--- src/rtl/input_arbiter.sv ---
// Key-event arbiter: press pulses plus tick-based auto-repeat, merged per button
// and serialised round-robin onto one valid/ready command stream.
module input_arbiter #(
    parameter int               N_REQ        = 5,
    parameter int               ID_W         = 3,
    parameter logic [N_REQ-1:0] REPEAT_EN    = 5'b01011,
    parameter int               REPEAT_DELAY = 24,
    parameter int               REPEAT_RATE  = 6,
    parameter int               CNT_W        = 5
) (
    input  logic             clk,
    input  logic             rst,
    input  logic [N_REQ-1:0] press,
    input  logic [N_REQ-1:0] held,
    input  logic             tick,
    input  logic             cmd_ready,
    output logic             cmd_valid,
    output logic [ID_W-1:0]  cmd_id,
    output logic             cmd_repeat,
    output logic             overrun
);

    typedef enum logic {IDLE, OFFER} state_t;

    state_t           state, state_nxt;
    logic [N_REQ-1:0] pending, pending_nxt;
    logic [N_REQ-1:0] rep, rep_nxt;
    logic [N_REQ-1:0] fire, set, clr;
    logic [CNT_W-1:0] cnt     [N_REQ];
    logic [CNT_W-1:0] cnt_nxt [N_REQ];
    logic [ID_W-1:0]  last, last_nxt;
    logic [ID_W-1:0]  grant, id_nxt;
    logic             found, repeat_nxt, overrun_nxt;

    always_comb begin
        fire = '0;
        for (int i = 0; i < N_REQ; i++) begin
            cnt_nxt[i] = cnt[i];
            if (!REPEAT_EN[i] || !held[i] || press[i]) begin
                cnt_nxt[i] = '0;
            end else if (tick) begin
                if (cnt[i] == CNT_W'(REPEAT_DELAY - 1)) begin
                    fire[i]    = 1'b1;
                    cnt_nxt[i] = CNT_W'(REPEAT_DELAY - REPEAT_RATE);
                end else begin
                    cnt_nxt[i] = cnt[i] + CNT_W'(1);
                end
            end
        end
    end

    // Round-robin search starts just after the last granted button.
    always_comb begin
        found = 1'b0;
        grant = '0;
        for (int k = 1; k <= N_REQ; k++) begin
            if (!found && pending[(int'(last) + k) % N_REQ]) begin
                found = 1'b1;
                grant = ID_W'((int'(last) + k) % N_REQ);
            end
        end
    end

    always_comb begin
        state_nxt  = state;
        id_nxt     = cmd_id;
        repeat_nxt = cmd_repeat;
        last_nxt   = last;
        clr        = '0;
        unique case (state)
            IDLE: begin
                if (found) begin
                    state_nxt  = OFFER;
                    id_nxt     = grant;
                    repeat_nxt = rep[grant];
                    last_nxt   = grant;
                    for (int i = 0; i < N_REQ; i++)
                        clr[i] = (grant == ID_W'(i));
                end
            end
            OFFER: begin
                if (cmd_ready)
                    state_nxt = IDLE;
            end
            default: state_nxt = IDLE;
        endcase
        set         = press | fire;
        pending_nxt = set | (pending & ~clr);
        rep_nxt     = (rep & ~press) | fire;
        overrun_nxt = |(set & pending & ~clr);
    end

    always_ff @(posedge clk) begin
        if (rst) begin
            state      <= IDLE;
            pending    <= '0;
            rep        <= '0;
            last       <= ID_W'(N_REQ - 1);
            cmd_id     <= '0;
            cmd_repeat <= 1'b0;
            overrun    <= 1'b0;
            for (int i = 0; i < N_REQ; i++)
                cnt[i] <= '0;
        end else begin
            state      <= state_nxt;
            pending    <= pending_nxt;
            rep        <= rep_nxt;
            last       <= last_nxt;
            cmd_id     <= id_nxt;
            cmd_repeat <= repeat_nxt;
            overrun    <= overrun_nxt;
            for (int i = 0; i < N_REQ; i++)
                cnt[i] <= cnt_nxt[i];
        end
    end

    assign cmd_valid = (state == OFFER);

endmodule

--- config.mk ---
export PLATFORM = asap7
export DESIGN_NAME = input_arbiter
export DESIGN_NICKNAME = d
export VERILOG_FILES = /design/src/rtl/input_arbiter.sv
export SDC_FILE = /design/constraint.sdc
export NUM_CORES = 1
export LEC_CHECK = 0
export ABC_AREA = 1
export BUFFER_PORTS_ARGS = -buffer_cell BUFx2_ASAP7_75t_R
export CAP_MARGIN = 30
export CORE_MARGIN = 1
export CORE_UTILIZATION = 50
export CORNER = WC
export CTS_BUF_LIST = BUFx8_ASAP7_75t_R
export CTS_CLUSTER_SIZE = 12
export DETAILED_ROUTE_END_ITERATION = 6
export PLACE_DENSITY = 0.7
export REMOVE_ABC_BUFFERS = 1
export SLEW_MARGIN = 40
export SYNTH_ARGS = -nofsm -noshare
export SYNTH_HDL_FRONTEND = slang
export SYNTH_SLANG_ARGS = --single-unit
--- constraint.sdc ---
# times in ps, capacitances in fF
create_clock -name clk -period 1290 [get_ports clk]
set_input_delay 0 -clock clk [delete_from_list [all_inputs] [get_ports clk]]
set_output_delay 0 -clock clk [all_outputs]
set_load 5 [all_outputs]
Yosys cells after proc, flatten, opt, wreduce, memory -nomap -nowiden
Memory sizes are Yosys's and may differ from the RTL's. Index checks and enable logic that the tools add are counted.

Add/subtract/negate cells: 8. Div/mod/pow operators: 5. $lt $le $gt $ge: 6. Equality and inequality tests: 7. Multiplexer cells: 58. Bitwise gates (word level): 15. Reduce and logical (&&, ||, !) cells: 17.

Operators by type and width (count): 32-bit by 5-bit < comparator with 1-bit output, second input constant (5); 32-bit by 4-bit modulo with 32-bit output, second input constant (5); 5-bit two-way mux (16); 1-bit two-way mux (30); 5-bit AND (4); 1-bit binary-select mux with 3-bit select (6); 5-bit by 1-bit adder with 5-bit output, second input constant (3); 5-bit equality test, second input constant (3); 3-bit two-way mux (5); 5-bit NOT (2); 5-bit by 4-bit bitwise OR with 5-bit output (2); 3-bit by 2-bit adder with 4-bit output, second input constant (2); 3-bit by 3-bit adder with 4-bit output, second input constant (2); 1-bit zero test (7); 3-bit by 2-bit equality test with 1-bit output, second input constant (2); 1-bit bitwise OR (5); 5-bit bitwise OR (1); 5-bit OR reduction (1); 3-bit by 1-bit adder with 4-bit output, second input constant (1); 1-bit logical AND (4); 3-bit by 4-bit < comparator with 1-bit output, second input constant (1); 3-bit by 1-bit equality test with 1-bit output, second input constant (1); 3-bit equality test, second input constant (1); 3-bit zero test (1); 4 further kinds (6).

Flip-flop bits (word level): 19. RAM bits: 25. Input bits: 14. Output and inout bits: 6. Word-level logic and storage cells: 124. Memories: 1.

Memories: cnt (depth 5, bits a word 5, read ports 3, clocked after memory_dff 0, wr ports 5, RTL line 29) `logic [CNT_W-1:0] cnt [N_REQ];`.

Longest topological paths before layout
Gate-level depths: netlist of the first run.

Depth after elaboration: 24. Gate-level depth with buffers: 18. Mapped depth without buffers: 17.

Least setup slack after synthesis of the first run
No wires, ideal clock.

Path kind: register to register. Start: register cmd_id[0] (netlist name). End: register cmd_id[2]. Library setup time: 26.9 ps. Data arrival time: 594.8 ps. Data required time: 1263.1 ps. Setup slack: 668.3 ps. Cell stages (with the launch flop): 15. Path buffers: 1. Period minus slack after synthesis: 621.7 ps. Cells stage by stage: DFFHQNx1 > INVx3 > AOI21x1 > AOI21x1 > NOR2x1 > NOR2x1 > OAI21x1 > INVx1 > NOR2x2 > AND3x1 > NOR2x1 > AND3x4 > INVx1 > OA211x2 > BUFx6f.

RTL lines: to (signal assigned) (RTL line 109) `cmd_id <= id_nxt;`; to (decl) (RTL line 18) `output logic [ID_W-1:0] cmd_id,`.

Worst setup path in the final report of the first run
Start: register last[2]. End: register overrun.

Longest elaborated chain between the ends: 24. Elaborated cells on any way between the ends: 53. Classes of those cells: 5 x add/sub; 5 x div; 4 x eq/ne; 27 x mux; 2 x bitwise; 10 x reduce/logical.

RTL lines: from (decl) (RTL line 31) `logic [ID_W-1:0] last, last_nxt;`; from (signal assigned) (RTL line 98) `last <= ID_W'(N_REQ - 1);`; from (signal assigned) (RTL line 108) `last <= last_nxt;`; 3-bit by 1-bit adder with 4-bit output (RTL line 57, 59); 32-bit by 4-bit modulo with 32-bit output (RTL line 57, 59); 1-bit binary-select mux with 3-bit select (RTL line 57) `if (!found && pending[(int'(last) + k) % N_REQ]) begin`; 1-bit two-way mux (implied by the code) (2 in series) (RTL line 57); 1-bit two-way mux (RTL line 57); 1-bit zero test (RTL line 57); 1-bit logical AND (RTL line 57); 1-bit two-way mux (RTL line 57); (+7 left out); 1-bit logical AND (RTL line 57); 3-bit two-way mux (RTL line 57); 3-bit by 1-bit equality test with 1-bit output, or another cell as far along (RTL line 78) `clr[i] = (grant == ID_W'(i));`; 5-bit two-way mux * (RTL line 72) `if (found) begin`; 5-bit two-way mux * (RTL line 70) `unique case (state)`; 5-bit NOT * (RTL line 90) `overrun_nxt = |(set & pending & ~clr);`; 5-bit AND * (RTL line 90); 5-bit OR reduction * (RTL line 90); to (signal assigned) (RTL line 111) `overrun <= overrun_nxt;`; to (decl) (RTL line 20) `output logic overrun`.

Every way passes the cells marked *; elsewhere a longest branch is shown, timed or not. The select of a mux whose other input is x is not followed. A chain may end at the register's enable or synchronous reset.

==> run_results.csv, run 1 <==
group,metric,value,unit
sta,drv_slew,0,
sta,fin_worst_skew,3.03,ps
pwr,p_leak,0.479,uW
sta,tightest_slew,141,ps
setup_path,required,1338,ps
synth,ys_warn_count,1,
synth,syn_inst,353,
synth,synthDistinctLibCells,27,
global_routing,overflow,0,
routing,vias,2788,
placed_design,placed_cells,422,
global_routing,grt_max_degree,13,
global_routing,grt_pass1_wl,1.15,mm
finish,fillers,429,
pwr,clkPwrFrac,10.5,%
sta,final_hold_viol_count,0,
synth,synth_top_area_share,24.0,%
cts,cts_buffers,5,
cts,ctsHoldBuffers,15,
die,coreArea,75.6,sq um
run_status,status,"completed",
routing,detail-route-antenna-nets,0,
setup_path,crit_type,"reg2reg",
setup_path,startpoint,"last[2]$_SDFFE_PP1P_",
synth,synth_ff_type,"DFFHQNx1",
finish,diodes,0,
routing,post_drt_wl_per_cell,1.53,um
pwr,p_seq_share,17.8,%
setup_path,regToRegEndpoint,"overrun$_SDFF_PP0_",
pwr,power.switching,111,uW
synth,synthArstFlopShare,0,%
setup_path,cp_max_fo,12,
cts,clock_latency,67,ps
routing,drc,0,
sta,finalCritPeriodShare,56.5,%
cts,cts.sinks,32,
synth,syn_area_per_cell,0.110,sq um
pwr,switching_share,55.6,%
cts,postCtsResizedCells,0,
placed_design,io_buffers,17,
finish,drive_gt1_share,24.7,%
die,die_area,117,sq um
pwr,p_int,88.1,uW
global_routing,first_global_vias,2621,
placed_design,routabilityCongestion,0.549,
sta,setup_tns,0,ps
die,die_y,10.8,um
setup_path,worst_setup_path_end_kind,"flop",
sta,period_minus_slack,729,ps
cts,cts_root_buf,"BUFx8",
synth,synth_seq_cells,32,
pwr,power_density,4630,nW/um^2
placed_design,dp_hpwl,542,um
pwr,pwr-share-comb,71.7,%
synth,synth_commonest_cells,"INVx1, NOR2x1, NAND2x1",
hold_path,hold_path_class,"in2reg",
finish,final_nets,394,
setup_path,reg2reg_from,"last[2]$_SDFFE_PP1P_",
global_routing,grtUsagem4,1.57,%
setup_path,arrival,777,ps
setup_path,crit_end,"overrun$_SDFF_PP0_",
global_routing,track_usage,7.77,%
cts,path_clk_slew,21,ps
die,io_pins,20,
routing,wirelength,683,um
synth,post-synth-top-count-cell,"INVx1",
global_routing,use_m3,16.2,%
cts,cts_tree,"done",
die,row_count,32,
cts,cts_max_level,2,
synth,netlist.top_cell.by_area,"DFFHQNx1",
hold_path,hold_path_startpoint,"cmd_ready",
routing,routed_via_density,6.27,
sta,max-slew-margin-rel,55.9,%
cts,clockBufferDepth,2,
finish,stdcell_count,445,
setup_path,cp-start-kind,"flop",
synth,syn_area,38.9,sq um
sta,rsz0062_at_grt,"false",
die,initial_core_util,51.5,%
routing,drtIter0Drc,40,
setup_path,reg2reg_depth,15,
sta,timing.fmax,1370,MHz
finish,syn2layout_area_growth,10.7,%
global_routing,grt_use_m2,17.8,%
routing,first_pass_iters,4,
sta,setup_viol,0,
cts,cts_setup_buffers,0,
pwr,irDropWorstVdd,1.43,mV
synth,ys_seq_area_share,24.0,%
die,fp.dieW,10.8,um
job,drv_cap,0,
setup_path,rrSetupSlack,561,ps
global_routing,grt-busiest-layer,"M2",
synth,synthTopCellsByArea,"DFFHQNx1, AOI21x1, OAI21x1",
through the flow:
step / utilization (%) / worst slack, ps / cell area, sq um / hold slack, ps / power [uW]
after floorplan: - / 583 / 37.7 / -8.68 / 162
after global placement: 54.0 / 523 / 40.8 / 40.0 / 177
after detailed placement: 54.0 / 563 / 40.8 / 39.7 / 178
after CTS: 57.0 / 565 / 43.1 / 0.461 / 200
after global routing: 57.0 / 526 / 43.1 / 2.68 / 208
final: 57.0 / 561 / 43.1 / 0.517 / 200
cell usage in the layout, fill, tap and decap left out:
cell,instances
NOR2x2,4
INVx5,1
NAND2x1,34
AND2x2,11
INVx4,1
AND3x4,1
NAND2x2,6
NOR2x1,38
AO21x1,17
AOI22x1,2
OA211x2,4
BUFx2,32
OAI21x1,29
INVx3,1
INVx2,5
NOR3x1,5
BUFx8,6
OA21x2,14
OR3x1,6
XOR2x2,5
INVx1,64
DFFHQNx1,29
AOI21x1,31
DFFHQNx2,3
NAND3x1,8
AND4x1,1
AND3x1,23
cell families after synthesis:
family | count (synthesis) | synth area share [%]
AND/OR/NAND/NOR | 137 | 35.1
AO/OA/AOI/OAI | 97 | 27.4
buffers and inverters | 82 | 11.5
flip-flops | 32 | 24.0
XOR/XNOR | 5 | 2.06
critical path, stage by stage (launching register included):
cell and delay [ps]:
DFFHQNx2 142, INVx2 61, NOR2x1 60, NAND2x2 53, OAI21x1 25, OAI21x1 26, OAI21x1 43, INVx1 56
NOR2x2 42, NAND3x1 28, NAND2x1 21, NOR2x1 34, NOR2x1 31, AOI21x1 27, NOR3x1 33, AOI21x1 21
how the worst min path moves through the flow:
stage                                          to  slack [ps]  depth (start not counted)
after floorplan           cmd_repeat$_SDFFE_PP0P_          -9                          1
after global placement          rep[4]$_SDFF_PP0_          40                          3
after detailed placement        rep[4]$_SDFF_PP0_          40                          3
after CTS                    cmd_valid$_SDFF_PP0_         0.5                          4
after global routing         cmd_valid$_SDFF_PP0_           3                          4
final                        cmd_valid$_SDFF_PP0_         0.5                          4
routing by layer:
layer / share of wire (%) / wire (um)
M7: 0 / 0
M6: 0 / 0
M5: 1.6 / 11
M4: 4.8 / 33
M3: 51 / 350
M2: 42 / 289
power groups by stage:
stage          combinational (uW)  clock (uW)  sequential (uW)
2_1_floorplan                 127           0             34.9
3_3_place_gp                  141           0             35.9
3_5_place_dp                  142           0             36.2
4_1_cts                       143        21.3             35.5
5_1_grt                       150        22.0             35.8
6_report                      143        21.0             35.5
cell type report:
cell class                 count  area, sq um  share of cell area, %
sequential                    32         9.37                   21.8
tap                           64         1.87                   4.33
multi-input combinational    239         25.1                   58.3
timing repair buffer          32         2.33                   5.41
inverter                      70         3.22                   7.48
clock buffer                   6         1.05                   2.44
clock inverter                 2        0.131                  0.304
registers in the layout, summed over array words and instances (netlist names):
register    count
cmd_repeat      1
pending         5
last            1
cmd_valid       1
cmd_id          3
rep             5
overrun         1
cnt            15
Power figures use the tool's default switching activity.
==> run 2: changes to the inputs <==
--- a/config.mk
+++ b/config.mk
@@ -14,7 +14,7 @@
 export CTS_BUF_LIST = BUFx8_ASAP7_75t_R
 export CTS_CLUSTER_SIZE = 12
 export DETAILED_ROUTE_END_ITERATION = 6
-export PLACE_DENSITY = 0.7
+export PLACE_DENSITY = 0.72
 export REMOVE_ABC_BUFFERS = 1
 export SLEW_MARGIN = 40
 export SYNTH_ARGS = -nofsm -noshare
==> constraint.sdc (replaced) <==
# times in ps, capacitances in fF
create_clock -name clk -period 630 [get_ports clk]
set_input_delay 0 -clock clk [delete_from_list [all_inputs] [get_ports clk]]
set_output_delay 0 -clock clk [all_outputs]
set_load 5 [all_outputs]
==> run 2 against run 1 <==
  * Sequential cell count did not move
  * Critical path depth did not move
  * Final cell count rose by 8.1%
  * Via count rose by 5.5%
  * Non-clock buffer count rose by 36
  * Worst hold slack got worse by 0.35 ps
  * Total power rose by 140%
  * Sequential power rose by 78%
  * Register-to-register slack got worse by 550 ps
  * Clock power rose by 100%
  * Sequential share of layout area fell by 1.8 points
  * Final area rose by 8.5%
==> run_results.csv, run 2 (synthesis gave the netlist of run 1 again) <==
group,metric,value,unit
sta,setup_tns,0,ps
finish,final_cell_mix,"INVx1, BUFx2, NOR2x1, NAND2x1, DFFHQNx1",
routing,drtIter0Drc,21,
cts,cts_tree,"done",
die,coreArea,75.6,sq um
placed_design,post-place-ws,1.12,ps
sta,final_hold_viol_count,0,
sta,max-slew-margin-rel,56.0,%
die,initial_core_util,51.5,%
placed_design,dp_hpwl,562,um
sta,fin_worst_skew,2.97,ps
finish,top_regs,"cnt x15, pending x5, rep x5",
sta,setup_viol,0,
pwr,power_density,10200,nW/um^2
sta,holdWs,0.169,ps
global_routing,grtUsagem4,1.46,%
setup_path,cp_max_fo,6,
sta,finalCritPeriodShare,98.3,%
routing,drc,0,
global_routing,track_usage,8.05,%
routing,vias,2941,
setup_path,crit_chain,"BUFx6f, XOR2x2, BUFx2, NOR2x1, AND2x2, INVx1, OAI21x1, BUFx2, NOR3x1, NOR2x1, NAND2x2, NOR2x1, AOI21x1, NOR3x1, AOI21x1",
sta,setup_ws,10.5,ps
sta,tightest_slew,141,ps
finish,syn2layout_area_growth,20.1,%
finish,fillers,409,
cts,clock_latency,67,ps
cts,cts_root_buf,"BUFx8",
placed_design,routabilityCongestion,0.549,
setup_path,crit_type,"reg2reg",
finish,final_common_cell,"INVx1",
die,die_y,10.8,um
finish,top_register,"cnt",
cts,cts.sinks,32,
die,io_pins,20,
hold_path,hold_path_class,"in2reg",
finish,largest_reg_flops,15,
pwr,p_leak,0.543,uW
cts,clockBufferDepth,2,
die,row_count,32,
routing,first_pass_iters,4,
routing,post_drt_wl_per_cell,1.49,um
pwr,irDropWorstVdd,3.25,mV
finish,final_nets,430,
global_routing,grt_pass1_wl,1.21,mm
placed_design,placed_cells,439,
global_routing,first_global_vias,2813,
setup_path,required,675,ps
routing,routed_via_density,6.11,
placed_design,io_buffers,17,
cts,cts_max_level,2,
global_routing,overflow,0,
setup_path,worst_setup_path_end_kind,"flop",
routing,detail-route-antenna-nets,0,
routing,m2_length,290,um
die,fp.dieW,10.8,um
global_routing,grt_use_m2,18.0,%
setup_path,critical-path-max-stage-delay,97,ps
sta,rsz0062_at_grt,"true",
routing,wl_m4,33,um
run_status,status,"completed",
setup_path,crit_top_cell,"NOR2x1",
setup_path,slowest_stage,"DFFHQNx1",
sta,period_minus_slack,619,ps
cts,path_clk_slew,23,ps
sta,drv_slew,0,
routing,wirelength,715,um
routing,wl_m3,380,um
global_routing,use_m3,17.5,%
global_routing,grt_max_degree,13,
cts,cts_buffers,5,
job,drv_cap,0,
setup_path,cp-start-kind,"flop",
finish,stdcell_count,481,
die,die_area,117,sq um
setup_path,arrival,665,ps
finish,drive_gt1_share,32.4,%
global_routing,grt-busiest-layer,"M2",
finish,diodes,0,
pwr,power.total,477,uW
sta,timing.fmax,1610,MHz
run 2: cell types whose count changed in the layout (fill, tap and decap cells not counted), sizes merged:
cell	before	now
INV	72	73
BUF	38	73
run 2: layout make-up:
class | count | area (sq um) | share of cell area (%)
Clock buffer | 5 | 0.875 | 1.87
Clock inverter | 3 | 0.277 | 0.592
Inverter | 70 | 3.28 | 7.01
Multi-Input combinational cell | 239 | 25.5 | 54.5
Sequential cell | 32 | 9.33 | 20.0
Tap cell | 64 | 1.87 | 3.99
Timing Repair Buffer | 68 | 5.66 | 12.1
run 2: path summary, 6_finish.rpt:
path | slack (ps) | cells past startpoint | end | startpoint
setup / recovery | 11 | 15 | overrun$_SDFF_PP0_ | last[2]$_SDFFE_PP1P_
hold reg to reg | 94 | 2 | rep[4]$_SDFF_PP0_ | rep[4]$_SDFF_PP0_
setup reg to reg | 11 | 15 | overrun$_SDFF_PP0_ | last[2]$_SDFFE_PP1P_
hold / removal | 0.2 | 3 | cnt[0][15]$_SDFFE_PP0P_ | held[3]
run 2: per-stage QoR:
stage	utilization (%)	instance area, sq um
6_report	61.9	46.8
4_1_cts	59.4	44.9
5_1_grt	61.9	46.8
2_1_floorplan	-	37.7
3_5_place_dp	55.9	42.3
3_3_place_gp	55.9	42.3
run 2: critical path, delay by kind of cell, from the launching register on:
| family | cells | cell delay [ps] |
|---|---|---|
| flops | 1 | 97 |
| buf+inv | 4 | 143 |
| compound gates | 3 | 76 |
| simple gates | 7 | 208 |
| xor+xnor | 1 | 71 |
run 2: report_power, final:
group          internal (uW)  switching, uW  total [uW]
clock                   23.2           19.1        42.3
sequential              57.1           5.91        63.1
combinational            148            224         372
run 2: what timing repair did:
action / in CTS / in global routing
setup buffers: 5 / 17
resized for setup: 3 / 11
pin swaps: 7 / 26
hold endpoints to repair: 15 / 0
endpoints found under the setup margin: 1 / 5
hold buffers: 12 / 0
run 2: routing by layer:
metal	part of all wire, %	vias up
M1	-	1249
M2	41	1593
M3	53	86
M4	4.6	13
M5	1.3	0
M6	0	0
M7	0	-
